$ cat src/rtl/my_reduce_pipe.sv
// Pipelined NUM_IN-operand bitwise reduction (AND/OR/XOR/NAND) over a balanced
// binary tree, one register stage per tree level, with valid/ready backpressure.
module my_reduce_pipe #(
  parameter int WIDTH  = 32,
  parameter int NUM_IN = 6
) (
  input  logic                      clk,
  input  logic                      rst,
  input  logic                      in_valid,
  output logic                      in_ready,
  input  logic [1:0]                in_op,
  input  logic [NUM_IN*WIDTH-1:0]   in_data,
  output logic                      out_valid,
  input  logic                      out_ready,
  output logic [WIDTH-1:0]          out_data,
  output logic [1:0]                out_op,
  output logic                      out_zero
);

  localparam int LEVELS = $clog2(NUM_IN);
  // One spare slot past the last operand keeps the pair index 2j+1 in range.
  localparam int SLOTS  = NUM_IN + 1;

  // Handshake: a transfer happens on an edge where valid && ready. The whole
  // pipe advances together when the output register is empty or being drained,
  // so in_ready is exactly that advance enable and bubbles are never collapsed.

  function automatic int level_count(input int k);
    return (NUM_IN + (1 << k) - 1) >> k;
  endfunction

  function automatic logic [WIDTH-1:0] combine(input logic [WIDTH-1:0] a,
                                               input logic [WIDTH-1:0] b,
                                               input logic [1:0]       op);
    case (op)
      2'b01:   return a | b;
      2'b10:   return a ^ b;
      default: return a & b;
    endcase
  endfunction

  logic             adv;
  logic [WIDTH-1:0] in_word    [SLOTS];
  logic [WIDTH-1:0] src        [SLOTS];
  logic [1:0]       src_op;
  logic [WIDTH-1:0] stage_data [LEVELS][SLOTS];
  logic [WIDTH-1:0] nxt_data   [LEVELS][SLOTS];
  logic             stage_valid[LEVELS];
  logic [1:0]       stage_op   [LEVELS];
  logic [1:0]       nxt_op     [LEVELS];
  logic             load_en    [LEVELS];
  logic             nxt_zero;
  logic             out_zero_q;

  for (genvar i = 0; i < NUM_IN; i++) begin : g_word
    assign in_word[i] = in_data[i*WIDTH +: WIDTH];
  end
  assign in_word[NUM_IN] = '0;

  assign adv       = !stage_valid[LEVELS-1] || out_ready;
  assign in_ready  = adv;
  assign out_valid = stage_valid[LEVELS-1];
  assign out_data  = stage_data[LEVELS-1][0];
  assign out_op    = stage_op[LEVELS-1];
  assign out_zero  = out_zero_q;

  always_comb begin
    src_op   = in_op;
    nxt_zero = 1'b0;
    for (int j = 0; j < SLOTS; j++) src[j] = '0;
    for (int k = 0; k < LEVELS; k++) begin
      nxt_op[k]  = 2'b00;
      load_en[k] = 1'b0;
      for (int j = 0; j < SLOTS; j++) nxt_data[k][j] = '0;
    end
    for (int k = 0; k < LEVELS; k++) begin
      if (k == 0) begin
        for (int j = 0; j < SLOTS; j++) src[j] = in_word[j];
        src_op     = in_op;
        load_en[k] = in_valid;
      end else begin
        for (int j = 0; j < SLOTS; j++) src[j] = stage_data[(k == 0) ? 0 : k - 1][j];
        src_op     = stage_op[(k == 0) ? 0 : k - 1];
        load_en[k] = stage_valid[(k == 0) ? 0 : k - 1];
      end
      nxt_op[k] = src_op;
      // Odd leftover element at a level passes through untouched, no padding.
      for (int j = 0; j < (NUM_IN + 1) / 2; j++) begin
        if (2*j + 1 < level_count(k))
          nxt_data[k][j] = combine(src[2*j], src[2*j+1], src_op);
        else if (2*j < level_count(k))
          nxt_data[k][j] = src[2*j];
      end
    end
    // NAND is an AND tree with a single inversion at the very last level.
    if (src_op == 2'b11) nxt_data[LEVELS-1][0] = ~nxt_data[LEVELS-1][0];
    nxt_zero = (nxt_data[LEVELS-1][0] == '0);
  end

  always_ff @(posedge clk) begin
    if (rst) begin
      for (int k = 0; k < LEVELS; k++) begin
        stage_valid[k] <= 1'b0;
        stage_op[k]    <= 2'b00;
        for (int j = 0; j < SLOTS; j++) stage_data[k][j] <= '0;
      end
      out_zero_q <= 1'b1;
    end else if (adv) begin
      for (int k = 0; k < LEVELS; k++) begin
        stage_valid[k] <= load_en[k];
        if (load_en[k]) begin
          stage_op[k] <= nxt_op[k];
          for (int j = 0; j < SLOTS; j++) stage_data[k][j] <= nxt_data[k][j];
        end
      end
      if (load_en[LEVELS-1]) out_zero_q <= nxt_zero;
    end
  end

endmodule

$ cat config.mk
export PLATFORM = asap7
export DESIGN_NAME = my_reduce_pipe
export DESIGN_NICKNAME = d
export VERILOG_FILES = /design/src/rtl/my_reduce_pipe.sv
export SDC_FILE = /design/constraint.sdc
export NUM_CORES = 1
export LEC_CHECK = 0
export BUFFER_PORTS_ARGS = -buffer_cell BUFx2_ASAP7_75t_R
export CAP_MARGIN = 25
export CORE_ASPECT_RATIO = 0.6
export CORE_MARGIN = 1.5
export CORE_UTILIZATION = 50
export CORNER = TC
export CTS_CLUSTER_SIZE = 40
export DETAILED_ROUTE_END_ITERATION = 6
export GPL_TIMING_DRIVEN = 1
export PLACE_DENSITY = 0.74
export SLEW_MARGIN = 20
export SYNTH_ARGS = -nofsm -noshare
export SYNTH_HDL_FRONTEND = slang
export SYNTH_SLANG_ARGS = --single-unit
export TNS_END_PERCENT = 30
$ cat constraint.sdc
# times in ps, capacitances in fF
create_clock -name clk -period 394 [get_ports clk]
set_clock_uncertainty 20 [all_clocks]
set_input_delay 59.1 -clock clk [delete_from_list [all_inputs] [get_ports clk]]
set_output_delay 59.1 -clock clk [all_outputs]
set_load 3 [all_outputs]
* Yosys cells after proc, flatten, opt, wreduce, memory -nomap -nowiden *
Memory sizes are Yosys's and may differ from the RTL's.
Cells that the tools add are included.

word-level totals
  logic and storage cells = 84
  bits of input ports = 198
  register bits = 1
  memories kept = 3
  bits in writable memories = 297

memories
  name         depth  width  rd ports  clocked after memory_dff  write ports  line  source
  stage_data   3      96     3         0                         3            46    logic [WIDTH-1:0] stage_data [LEVELS][SLOTS];
  stage_op     3      2      3         0                         3            49    logic [1:0] stage_op [LEVELS];
  stage_valid  3      1      3         0                         3            48    logic stage_valid[LEVELS];

operators by class
  eq/ne operators = 7
  multiplexer cells = 38
  reductions and logical operators = 4
  bitwise operators = 31

operator list
  operator            count
  $mux 32             10
  $pmux 32 s2         5
  $and 32x32->32      5
  $or 32x32->32       5
  $xor 32x32->32      5
  $logic_not 32->1    1
  $not 32->32         1
  $mux 1              20
  $or 1x1->1          15
  $eq 2x2->1 const B  4
  $eq 2x1->1 const B  3
  $mux 2              3
  $reduce_and 2->1    1
  $logic_not 1->1     1
  $logic_or 1x1->1    1

* Logic depth before layout (Yosys ltp) *
Gate-level depths: netlist (run 1).
An unclocked memory read counts as a cell.

  word-level depth = 7
  depth in mapped cells = 8
  depth with buffers taken out = 6

* Worst setup path after synthesis (run 1) *
Ideal clock, no wire load.

  kind = reg-to-reg
  from = memory stage_op[1][1], in the netlist stage_op[0][3]
  to = register out_zero_q, in the netlist out_zero
  cell stages (with the launch flop) = 8
  library setup time = 20.9 ps
  data required time = 353.1 ps
  clock period less this slack = 295.7 ps
  setup slack = 98.3 ps
  data arrival time = 254.8 ps
  path through = DFFHQNx1 BUFx6f BUFx12f OR5x1 OA211x2 AO32x1 OR5x1 OAI21x1

RTL lines
  item                  line  source
  start, declared       49
  end signal, assigned  116   if (load_en[LEVELS-1]) out_zero_q <= nxt_zero;
  end, declared         53    logic out_zero_q;

==> metrics.md, run 1 <==
| Metric | Value |
|---|---|
| Slew Limit Fails | 0 |
| Max-Cap Viols | 0 |
| Internal power | 1070 uW |
| Share of layout cells above drive strength 1 | 32.2% |
| DRC errors left | 0 |
| P_sw | ~410 uW |
| Worst EP arrival | 396 ps |
| Clock Power Share | 31.8% |
| Routed Antenna Nets | 0 |
| Fmax | 2.86 GHz |
| Initial drt markers | 418 |
| CP Class | flip-flop to flip-flop |
| Commonest non-fill, non-tap cell in the layout | INVx1 |
| Library cells used by synthesis | 34 |
| CTS clk-pin slew, worst paths | 22 ps |
| First-pass iteration count of the detailed router | 4 |
| Sequential cell area | 58.9 um^2 |
| Worst-path cell chain | BUFx6f, AND2x4, OAI21x1, AND3x1, OR5x1, OR5x1, OAI21x1 |
| Vias | 14500 |
| Slowest stage cell, crit path | DFFHQNx2 |
| P per Cell Area | 7640 nW/um^2 |
| Clock Latency Late Sink | 80 ps |
| Lkg Pwr | 0.180 uW |
| Post-Route Utilization | 56.0% |
| Largest net degree at the start of global routing | 100 |
| Root Buffer | BUFx8 |
| Critical Path RT | 441 ps |
| Crit path capture type | flip-flop |
| R2R setup slack | 45 ps |
| Final worst path period need | between 300 and 400 ps |
| Post-CTS Setup Inserts | 0 |
| DRT Wirelength | 4310 um |
| Diodes inserted | 0 |
| Io pins | 235 |
| Synth warn | 2 |
| Hold Path Class | input port to flip-flop |
| Core area | 347 um^2 |
| Combinational Power Share | 20.8% |
| Synth top area share | between 30 and 40% |
| Worst-Margin Slew | 208 ps |
| Multi-input logic area | 95.5 um^2 |
| Final hold violations | 0 |
| Largest stage delay on the critical path | roughly 71 ps |
| CP delay by family, top | simple AND/OR/NAND/NOR gates |
| Finished layout cell area | 194 um^2 |
| CTS tree | built |
| Critical path depth | 7 |
| Vias per cell | 8.10 |
| Worst r2r path cells | 7 |
| Htree depth | 1 |
| Mean post-synth cell area | 0.114 um^2 |
| Sequential power share | 47.4% |
| Final setup fails | 0 |
| Final HPWL DP | between 3000 and 4000 um |
| RSZ-0062 raised after global routing | no |
| Layout area overhead | 9.60% |
| Setup TNS | 0 ps |
| Status | finished, final reports clean |
| Worst-path fanout max | 50 |
| Commonest cells after routing, fill and taps aside | INVx1 (254), BUFx2 (245), DFFHQNx1 (200) |
| Asr flop ratio synth | 0% |
| Global-route wire length before repair | 6480 um |
| Placement row count | 53 |
| Crit path launch type | flip-flop |
| Maximum vdd ir drop | 3330 uV |
| Synth area leader | DFFHQNx1 |
| Starting Density | 51.1% |
| Yosys reg bits | 202 |
| Num CTS Buffers | 13 |
| Main synth FF type | DFFHQNx1 |
| RR Startpoint | stage_op[0][3] |
| Nets | 1882 |
| RePlAce Congestion | 0.582 |
| Mapped Cells | around 1600 |
| Port Buf Inserts | 234 |
| Switching share of power | approximately 28% |
| Net count after synthesis | between 1500 and 2000 |
| DIE WIDTH | 27.3 um |
| Placed Area | between 150 and 200 um^2 |
| Sequential area share after synthesis | 33.2% |
| CTS sink count | around 200 |
| Tot GR Track Use | 10.4% |
| Max Buffers Root-to-Sink | 3 |
| Die ar. | 480 um^2 |
| Worst r2r dst | out_zero |
| Die height | 17.6 um |
| Post-Syn Area | 177 um^2 |
| Critical path origin | stage_op[0][3] |
| GRT Residual Overflow | 0 |
| Rel. slew slack | between 30% and 40% |
| Drt wl/cell | approximately 2.4 um |
| Worst Path Buf+Inv | 1 |
| Crit path to | out_zero |
| Filler Cells Inserted | 1864 |
| Synth area leaders | DFFHQNx1 (33%), OA21x2 (8.1%), AND3x1 (7.7%) |
| Period utilization | 88.6% |
| Via count of the first global-routing pass | 12800 |
-- worst reg2reg max path: cells and delay by family, from the launching register on --
kind	cells	stage delay [ps]
AND/OR/NAND/NOR	4	159
flip-flops	1	71
buffers and inverters	1	46
AO/OA/AOI/OAI	2	39
-- cell families (layout without fill, tap and decap cells) --
| kind of cell | after synthesis | after routing | synth area share [%] |
|---|---|---|---|
| AOI/OAI and AO/OA | 573 | 573 | 34.4 |
| buffers and inverters | 409 | 539 | 13.0 |
| and+or+nand+nor | 354 | 354 | 17.8 |
| DFF | 202 | 202 | 33.2 |
| adders and majority gates | 20 | 20 | 1.48 |
| xor gates and xnor gates | 2 | 2 | 0.181 |
-- registers in the layout, indices dropped and copies added (netlist names) --
| register | flops |
|---|---|
| stage_data | 192 |
| stage_op | 6 |
| out_zero | 1 |
| stage_valid | 3 |
-- how the worst min path moves through the flow --
stage / slack, ps / depth (start not counted) / endpoint / start
6_report: 2 / 3 / stage_data[0][31] / in_data[191]
5_1_grt: 0.4 / 3 / stage_op[0][0] / in_op[0]
4_1_cts: 2 / 3 / stage_op[0][0] / in_op[0]
3_5_place_dp: 31 / 1 / stage_data[0][133] / stage_data[0][5]
3_3_place_gp: 31 / 1 / stage_data[0][133] / stage_data[0][5]
2_1_floorplan: 30 / 1 / stage_data[0][129] / stage_data[0][1]
-- through the flow --
| step | hold slack, ps | power [uW] | setup WS (ps) | instances |
|---|---|---|---|---|
| 6_report | 2.06 | 1490 | 44.9 | 1796 |
| 5_1_grt | 0.366 | 1520 | 41.8 | 1796 |
| 4_1_cts | 1.59 | 1490 | 51.4 | 1792 |
| 3_5_place_dp | 31.4 | 1030 | 48.1 | 1765 |
| 3_3_place_gp | 30.9 | 1020 | 52.5 | 1765 |
| 2_1_floorplan | 30.2 | 959 | 98.3 | 1560 |
-- layout make-up --
| cell class | instances | share of cell area [%] |
|---|---|---|
| multi-input combinational | 949 | 49.1 |
| sequential | 202 | 30.3 |
| timing repair buffer | 263 | 10.5 |
| inverter | 255 | 5.75 |
| clock buffer | 17 | 2.28 |
| tap | 106 | 1.59 |
| clock inverter | 4 | 0.398 |
-- power by group through the flow --
stage | clock (uW) | combinational [uW] | sequential [uW]
after floorplan | 0 | 247 | 712
after global placement | 0 | 301 | 723
after detailed placement | 0 | 304 | 724
after CTS | 475 | 306 | 705
after global routing | 494 | 323 | 705
final | 473 | 309 | 704
-- synthesized netlist by cell type (2+ instances only) --
cell type / count
DFFHQNx1: 202
OA211x2: 61
BUFx6f: 3
AO32x1: 98
AOI21x1: 2
BUFx3: 7
AO21x1: 156
AO221x1: 7
OAI21x1: 88
NAND2x1: 34
OR3x1: 87
AO22x1: 11
NOR2x2: 2
AOI211x1: 2
AND2x2: 26
AOI22x1: 2
OR2x2: 2
AND4x1: 6
OAI22x1: 5
BUFx2: 142
OR5x1: 10
MAJx2: 20
INVx1: 254
OA21x2: 141
NOR2x1: 28
AND3x1: 156
-- metal layers --
metal | up-vias | wire (um) | GRT usage (%)
M1 | 5694 | - | -
M2 | 7558 | 1590 | 24.1
M3 | 1067 | 1920 | 19.7
M4 | 217 | 543 | 3.75
M5 | 2 | 255 | 3.39
M6 | 2 | 0 | 0
M7 | - | 0 | 0
-- repair_timing --
item / 4_1_cts / 5_1_grt
hold buffers: 6 / 3
hold endpoints to repair: 7 / 3
gates resized for setup: 0 / 0
No activity file was read; power rests on OpenSTA's default activity.
==> inputs of run 2 (changes only) <==
--- a/config.mk
+++ b/config.mk
@@ -14,7 +14,7 @@
 export CTS_CLUSTER_SIZE = 40
 export DETAILED_ROUTE_END_ITERATION = 6
 export GPL_TIMING_DRIVEN = 1
-export PLACE_DENSITY = 0.74
+export PLACE_DENSITY = 0.73
 export SLEW_MARGIN = 20
 export SYNTH_ARGS = -nofsm -noshare
 export SYNTH_HDL_FRONTEND = slang
==> run 2 against run 1 <==
Against the previous run:
- maximum frequency fell by 1.3%
- sequential power barely moved
- largest cell class unchanged
- non-clock buffer count rose by 39
- sequential share of layout area fell by 0.34 points
- critical endpoint unchanged
- design area rose by 1.1%
- final cell count rose by 2.1%
- wire length rose by 1.2%
- flip-flop and latch count did not move
- first-iteration DRC count rose by 1.2%
- combinational power rose by 3%
- setup slack got worse by 4.4 ps
==> metrics.md, run 2 (synthesized netlist as in run 1, its figures left out) <==
| Metric | Value |
|---|---|
| Placement row count | 53 (unchanged) |
| CTS sink count | 202 (unchanged) |
| Hold Path Class | input port to flip-flop (unchanged) |
| Largest registers | stage_data: 192 flops, stage_op: 6 flops, stage_valid: 3 flops (unchanged) |
| Layout area overhead | 10.8% (was 9.60%) |
| Finished layout cell area | 197 um^2 (was 194 um^2) |
| Port Buf Inserts | 234 (unchanged) |
| Vias | 14700 (was 14500) |
| Share of layout cells above drive strength 1 | 33.7% (was 32.2%) |
| Worst-Margin Slew | 160 ps (was 208 ps) |
| Commonest non-fill, non-tap cell in the layout | BUFx2 (was INVx1) |
| Status | finished, final reports clean (unchanged) |
| Fmax | 2.83 GHz (was 2.86 GHz) |
| Critical Path RT | 439 ps (was 441 ps) |
| Die ar. | 480 um^2 (unchanged) |
| Clock Latency Late Sink | 83 ps (was 80 ps) |
| Initial drt markers | 423 (was 418) |
| Switching share of power | 27.9% (was 27.8%) |
| Via count of the first global-routing pass | 13100 (was 12800) |
| Maximum vdd ir drop | 3320 uV (was 3330 uV) |
| Final HPWL DP | 3240 um (about the same) |
| Largest net degree at the start of global routing | 100 (unchanged) |
| Die height | 17.6 um (unchanged) |
| Internal power | 1050 uW (was 1070 uW) |
| P per Cell Area | 7430 nW/um^2 (was 7640 nW/um^2) |
| Final hold violations | 0 (unchanged) |
| Crit path launch type | flip-flop (unchanged) |
| Max-Cap Viols | 0 (unchanged) |
| Io pins | 235 (unchanged) |
| Tot GR Track Use | 10.5% (was 10.4%) |
| M4 Wirelength | 532 um (was 543 um) |
| Diodes inserted | 0 (unchanged) |
| Htree depth | 1 (unchanged) |
| GRT Residual Overflow | 0 (unchanged) |
| Combinational Power Share | 21.8% (was 20.8%) |
| Root Buffer | BUFx8 (unchanged) |
| CTS tree | built (unchanged) |
| Starting Density | 51.1% (unchanged) |
| Cts repair resizes | 0 (unchanged) |
| Lkg Pwr | 0.181 uW (was 0.180 uW) |
| Worst EP arrival | 399 ps (was 396 ps) |
| DIE WIDTH | 27.3 um (unchanged) |
| Final worst path period need | 354 ps (was 349 ps) |
| Drt wl/cell | 2.38 um (was 2.40 um) |
| CP Class | flip-flop to flip-flop (unchanged) |
| Commonest cells after routing, fill and taps aside | BUFx2 (282), INVx1 (254), DFFHQNx1 (200) (was INVx1 (254), BUFx2 (245), DFFHQNx1 (200)) |
| Num CTS Buffers | 12 (was 13) |
| M2 WL | 1670 um (was 1590 um) |
| Crit path capture type | flip-flop (unchanged) |
| Placed Area | 188 um^2 (about the same) |
| Sequential power share | 48.1% (was 47.4%) |
| Vias per cell | 7.99 (was 8.10) |
| Max Buffers Root-to-Sink | 3 (unchanged) |
| RSZ-0062 raised after global routing | no (unchanged) |
| Global-route wire length before repair | 6560 um (was 6480 um) |
| DRT Wirelength | 4360 um (was 4310 um) |
| DR WL M3 | 1920 um (about the same) |
| Biggest register | stage_data (unchanged) |
| First-pass iteration count of the detailed router | 6 (was 4) |
| Rel. slew slack | 50.1% (was 35.0%) |
| Max reg flops | 192 (unchanged) |
| Slew Limit Fails | 0 (unchanged) |
| CTS clk-pin slew, worst paths | 19 ps (was 22 ps) |
| RePlAce Congestion | 0.580 (was 0.582) |
| DRC errors left | 0 (unchanged) |
| Core area | 347 um^2 (unchanged) |
| Worst-path fanout max | 38 (was 50) |
| Final setup fails | 0 (unchanged) |
| Nets | 1920 (was 1882) |
| Clock Power Share | 30.1% (was 31.8%) |
| P_sw | 407 uW (was 413 uW) |
| Routed Antenna Nets | 0 (unchanged) |
| Setup TNS | 0 ps (unchanged) |
| Period utilization | 89.7% (was 88.6%) |
==> run 2: worst max-delay path, cell delays in order, from the launching register on <==
cell	delay, ps
DFFHQNx2	82
BUFx6f	40
BUFx3	50
OA211x2	38
OAI21x1	10
AND4x1	23
OR5x1	45
OAI21x1	15
==> run 2: final timing paths <==
kind	cells after the start	endpoint	from	slack [ps]
worst max-delay path	7	out_zero	stage_op[0][2]	40
worst min-delay path	3	stage_data[0][11]	in_data[139]	2
worst max register to register	7	out_zero	stage_op[0][2]	40
worst min register to register	1	stage_data[0][130]	stage_data[0][2]	29
==> run 2: repair_timing <==
action                                 4_1_cts  5_1_grt
hold buffers                                23       23
setup buffers                                0        0
endpoints found under the hold margin       21       13
==> run 2: cell type report <==
class                           instances  area (um^2)
Multi-Input combinational cell        949         95.5
Tap cell                              106         3.09
Fill cell                            1867          150
Timing Repair Buffer                  302         23.2
Inverter                              255         11.2
Clock inverter                          5        0.671
Sequential cell                       202         58.9
Clock buffer                           15         3.99
==> run 2: per-stage QoR <==
stage	setup WS (ps)	total power [uW]	hold WS, ps	util [%]	std cells
2_1_floorplan	98.3	959	30.2	-	1560
3_3_place_gp	50.9	1030	31.4	54.2	1767
3_5_place_dp	47.4	1030	31.6	54.2	1767
4_1_cts	51.6	1460	0.0348	56.0	1810
5_1_grt	35.3	1500	0.0507	56.7	1834
6_report	40.4	1460	2.18	56.7	1834
==> run 2: routing by layer <==
| metal | part of all wire, % | vias to the layer above | global-route usage (%) |
|---|---|---|---|
| M3 | 44 | 1018 | 19.3 |
| M7 | 0 | - | 0 |
| M4 | 12 | 201 | 4.14 |
| M1 | - | 5770 | - |
| M2 | 38 | 7671 | 24.7 |
| M5 | 5.7 | 2 | 3.30 |
| M6 | 0 | 0 | 0 |
==> run 2: power groups by stage <==
stage / Clock (uW) / Combinational [uW] / Sequential (uW)
floorplan: 0 / 247 / 712
finish: 440 / 318 / 703
global placement: 0 / 302 / 724
detailed placement: 0 / 306 / 724
global route: 460 / 333 / 704
CTS: 442 / 311 / 704
==> inputs of run 3 (changes only) <==
--- a/config.mk
+++ b/config.mk
@@ -14,8 +14,7 @@
 export CTS_CLUSTER_SIZE = 40
 export DETAILED_ROUTE_END_ITERATION = 6
 export GPL_TIMING_DRIVEN = 1
-export PLACE_DENSITY = 0.73
-export SLEW_MARGIN = 20
+export PLACE_DENSITY = 0.75
 export SYNTH_ARGS = -nofsm -noshare
 export SYNTH_HDL_FRONTEND = slang
 export SYNTH_SLANG_ARGS = --single-unit
==> constraint.sdc (replaced) <==
# times in ps, capacitances in fF
create_clock -name clk -period 320 [get_ports clk]
set_clock_uncertainty 20 [all_clocks]
set_input_delay 48 -clock clk [delete_from_list [all_inputs] [get_ports clk]]
set_output_delay 48 -clock clk [all_outputs]
set_load 3 [all_outputs]
==> run 3 against run 2 <==
Against the previous run:
- first-iteration DRC count is 5.7% lower
- flip-flop and latch count stayed put
- power is 32% higher
- die area stayed put
- sequential power is 23% higher
- wire length is 10% higher
- final cell count is 16% higher
- non-clock buffer count is 288 higher
- register-to-register slack worse by 40 ps
- critical path type unchanged
==> metrics.md, run 3 (synthesized netlist as in run 1, its figures left out) <==
| Metric | Value |
|---|---|
| Rel. slew slack | 52.4% (was 50.1%) |
| Largest net degree at the start of global routing | 65 (was 100) |
| Crit path capture type | flip-flop (unchanged) |
| P_sw | 529 uW (was 407 uW) |
| Io pins | 235 (unchanged) |
| CTS sink count | 202 (unchanged) |
| Fmax | 3.13 GHz (was 2.83 GHz) |
| Maximum vdd ir drop | 4470 uV (was 3320 uV) |
| Clock Latency Late Sink | 83 ps (about the same) |
| Tot GR Track Use | 11.7% (was 10.5%) |
| CTS clk-pin slew, worst paths | 20 ps (was 19 ps) |
| Combinational Power Share | 25.0% (was 21.8%) |
| Die height | 17.6 um (unchanged) |
| Max Buffers Root-to-Sink | 3 (unchanged) |
| Share of layout cells above drive strength 1 | 43.3% (was 33.7%) |
| Crit path launch type | flip-flop (unchanged) |
| Vias | 16000 (was 14700) |
| Via count of the first global-routing pass | 14900 (was 13100) |
| Placement row count | 53 (unchanged) |
| RSZ-0062 raised after global routing | yes (was no) |
| Num CTS Buffers | 12 (unchanged) |
| Hold Path Class | input port to flip-flop (unchanged) |
| Final HPWL DP | 3430 um (was 3240 um) |
| Critical Path RT | 374 ps (was 439 ps) |
| DRC errors left | 0 (unchanged) |
| DRT Wirelength | 4820 um (was 4360 um) |
| RePlAce Congestion | 0.601 (was 0.580) |
| Max reg flops | 192 (unchanged) |
| Placed insts | 1803 (was 1767) |
| Worst-path fanout max | 43 (was 38) |
| Worst EP arrival | 373 ps (was 399 ps) |
| Largest registers | stage_data: 192 flops, stage_op: 6 flops, stage_valid: 3 flops (unchanged) |
| Cell Count, Final, Fillers Out | 2122 (was 1834) |
| Vias per cell | 7.53 (was 7.99) |
| Port Buf Inserts | 234 (unchanged) |
| DIE WIDTH | 27.3 um (unchanged) |
| Biggest register | stage_data (unchanged) |
| Initial drt markers | 399 (was 423) |
| GRT Residual Overflow | 0 (unchanged) |
| Max-Cap Viols | 0 (unchanged) |
| CP Class | flip-flop to flip-flop (unchanged) |
| Htree depth | 1 (unchanged) |
| Hold_ws | 8.10 ps (was 2.18 ps) |
| Layout area overhead | 23.5% (was 10.8%) |
| Die ar. | 480 um^2 (unchanged) |
| Core area | 347 um^2 (unchanged) |
| Internal power | 1400 uW (was 1050 uW) |
| Placed Area | 192 um^2 (was 188 um^2) |
| Commonest non-fill, non-tap cell in the layout | BUFx2 (unchanged) |
| Status | finished, final reports clean (unchanged) |
| CTS tree | built (unchanged) |
| Final setup fails | 0 (unchanged) |
| P per Cell Area | 8800 nW/um^2 (was 7430 nW/um^2) |
| Global-route wire length before repair | 7330 um (was 6560 um) |
| Tot Pwr | 1930 uW (was 1460 uW) |
| DR WL M3 | 2260 um (was 1920 um) |
| First-pass iteration count of the detailed router | 4 (was 6) |
| Final hold violations | 0 (unchanged) |
| Clock Power Share | 30.2% (was 30.1%) |
| M4 Wirelength | 639 um (was 532 um) |
| M2 WL | 1680 um (was 1670 um) |
| Slew Limit Fails | 0 (unchanged) |
| Root Buffer | BUFx8 (unchanged) |
| Diodes inserted | 0 (unchanged) |
| Drt wl/cell | 2.27 um (was 2.38 um) |
| Period utilization | 99.9% (was 89.7%) |
| Final worst path period need | 320 ps (was 354 ps) |
| Lkg Pwr | 0.210 uW (was 0.181 uW) |
| Finished layout cell area | 219 um^2 (was 197 um^2) |
| Worst-Margin Slew | 152 ps (was 160 ps) |
| Sequential power share | 44.8% (was 48.1%) |
| Switching share of power | 27.4% (was 27.9%) |
| Commonest cells after routing, fill and taps aside | BUFx2 (533), INVx1 (253), DFFHQNx1 (200) (was BUFx2 (282), INVx1 (254), DFFHQNx1 (200)) |
| Nets | 2208 (was 1920) |
| Routed Antenna Nets | 0 (unchanged) |
| Starting Density | 51.1% (unchanged) |
-- run 3: cell types whose count changed in the layout (fill, tap and decap cells not counted), sizes merged --
| cell | delta |
|---|---|
| INV | -2 |
| BUF | +290 |
-- run 3: cell type report --
cell class	instances	area, um^2
Tap cell	106	3.09
Timing Repair Buffer	590	45.2
Inverter	255	11.2
Multi-Input combinational cell	949	95.5
Clock buffer	17	4.59
Sequential cell	202	58.9
Clock inverter	3	0.525
Fill cell	1861	128
-- run 3: per-stage QoR --
step	setup TNS [ps]	setup slack (ps)	util, %
floorplan	0	24.3	-
global placement	0	0.202	55.3
detailed placement	0	1.03	55.3
CTS	0	4.50	63.1
global route	-1.71	-1.71	63.1
finish	0	0.467	63.1
-- run 3: power by group through the flow --
stage                     registers, uW  clock network, uW  logic, uW
after floorplan                     877                  0        304
after global placement              889                  0        383
after detailed placement            890                  0        388
after CTS                           865                585        476
after global routing                865                605        503
final                               864                582        482
-- run 3: per-layer routing --
layer / vias to the layer above / GRT usage [%]
M1: 6346 / -
M2: 8295 / 25.8
M3: 1128 / 23.7
M4: 209 / 4.31
M5: 2 / 3.16
M6: 0 / 0
M7: - / 0
-- run 3: critical path, stage by stage, from the launching register on --
cell,delay (ps)
DFFHQNx1,67
NOR2x2,21
INVx3,14
AND3x2,42
NOR2x2,19
BUFx6f,30
AO32x1,51
BUFx2,20
-- run 3: repair_timing --
action | 4_1_cts | 5_1_grt
endpoints found under the setup margin | 0 | 34
setup buffers | 0 | 1
hold buffers | 298 | 0
resized for setup | 0 | 4
endpoints found under the hold margin | 105 | 0
-- run 3: worst paths after layout --
check / slack, ps / depth (start not counted) / end / startpoint
worst max-delay path: 0.5 / 7 / stage_data[0][37] / stage_valid[0][2]
worst min-delay path: 8 / 4 / stage_data[0][14] / in_data[174]
worst max register to register: 0.5 / 7 / stage_data[0][37] / stage_valid[0][2]
worst min register to register: 27 / 1 / stage_data[0][152] / stage_data[0][24]
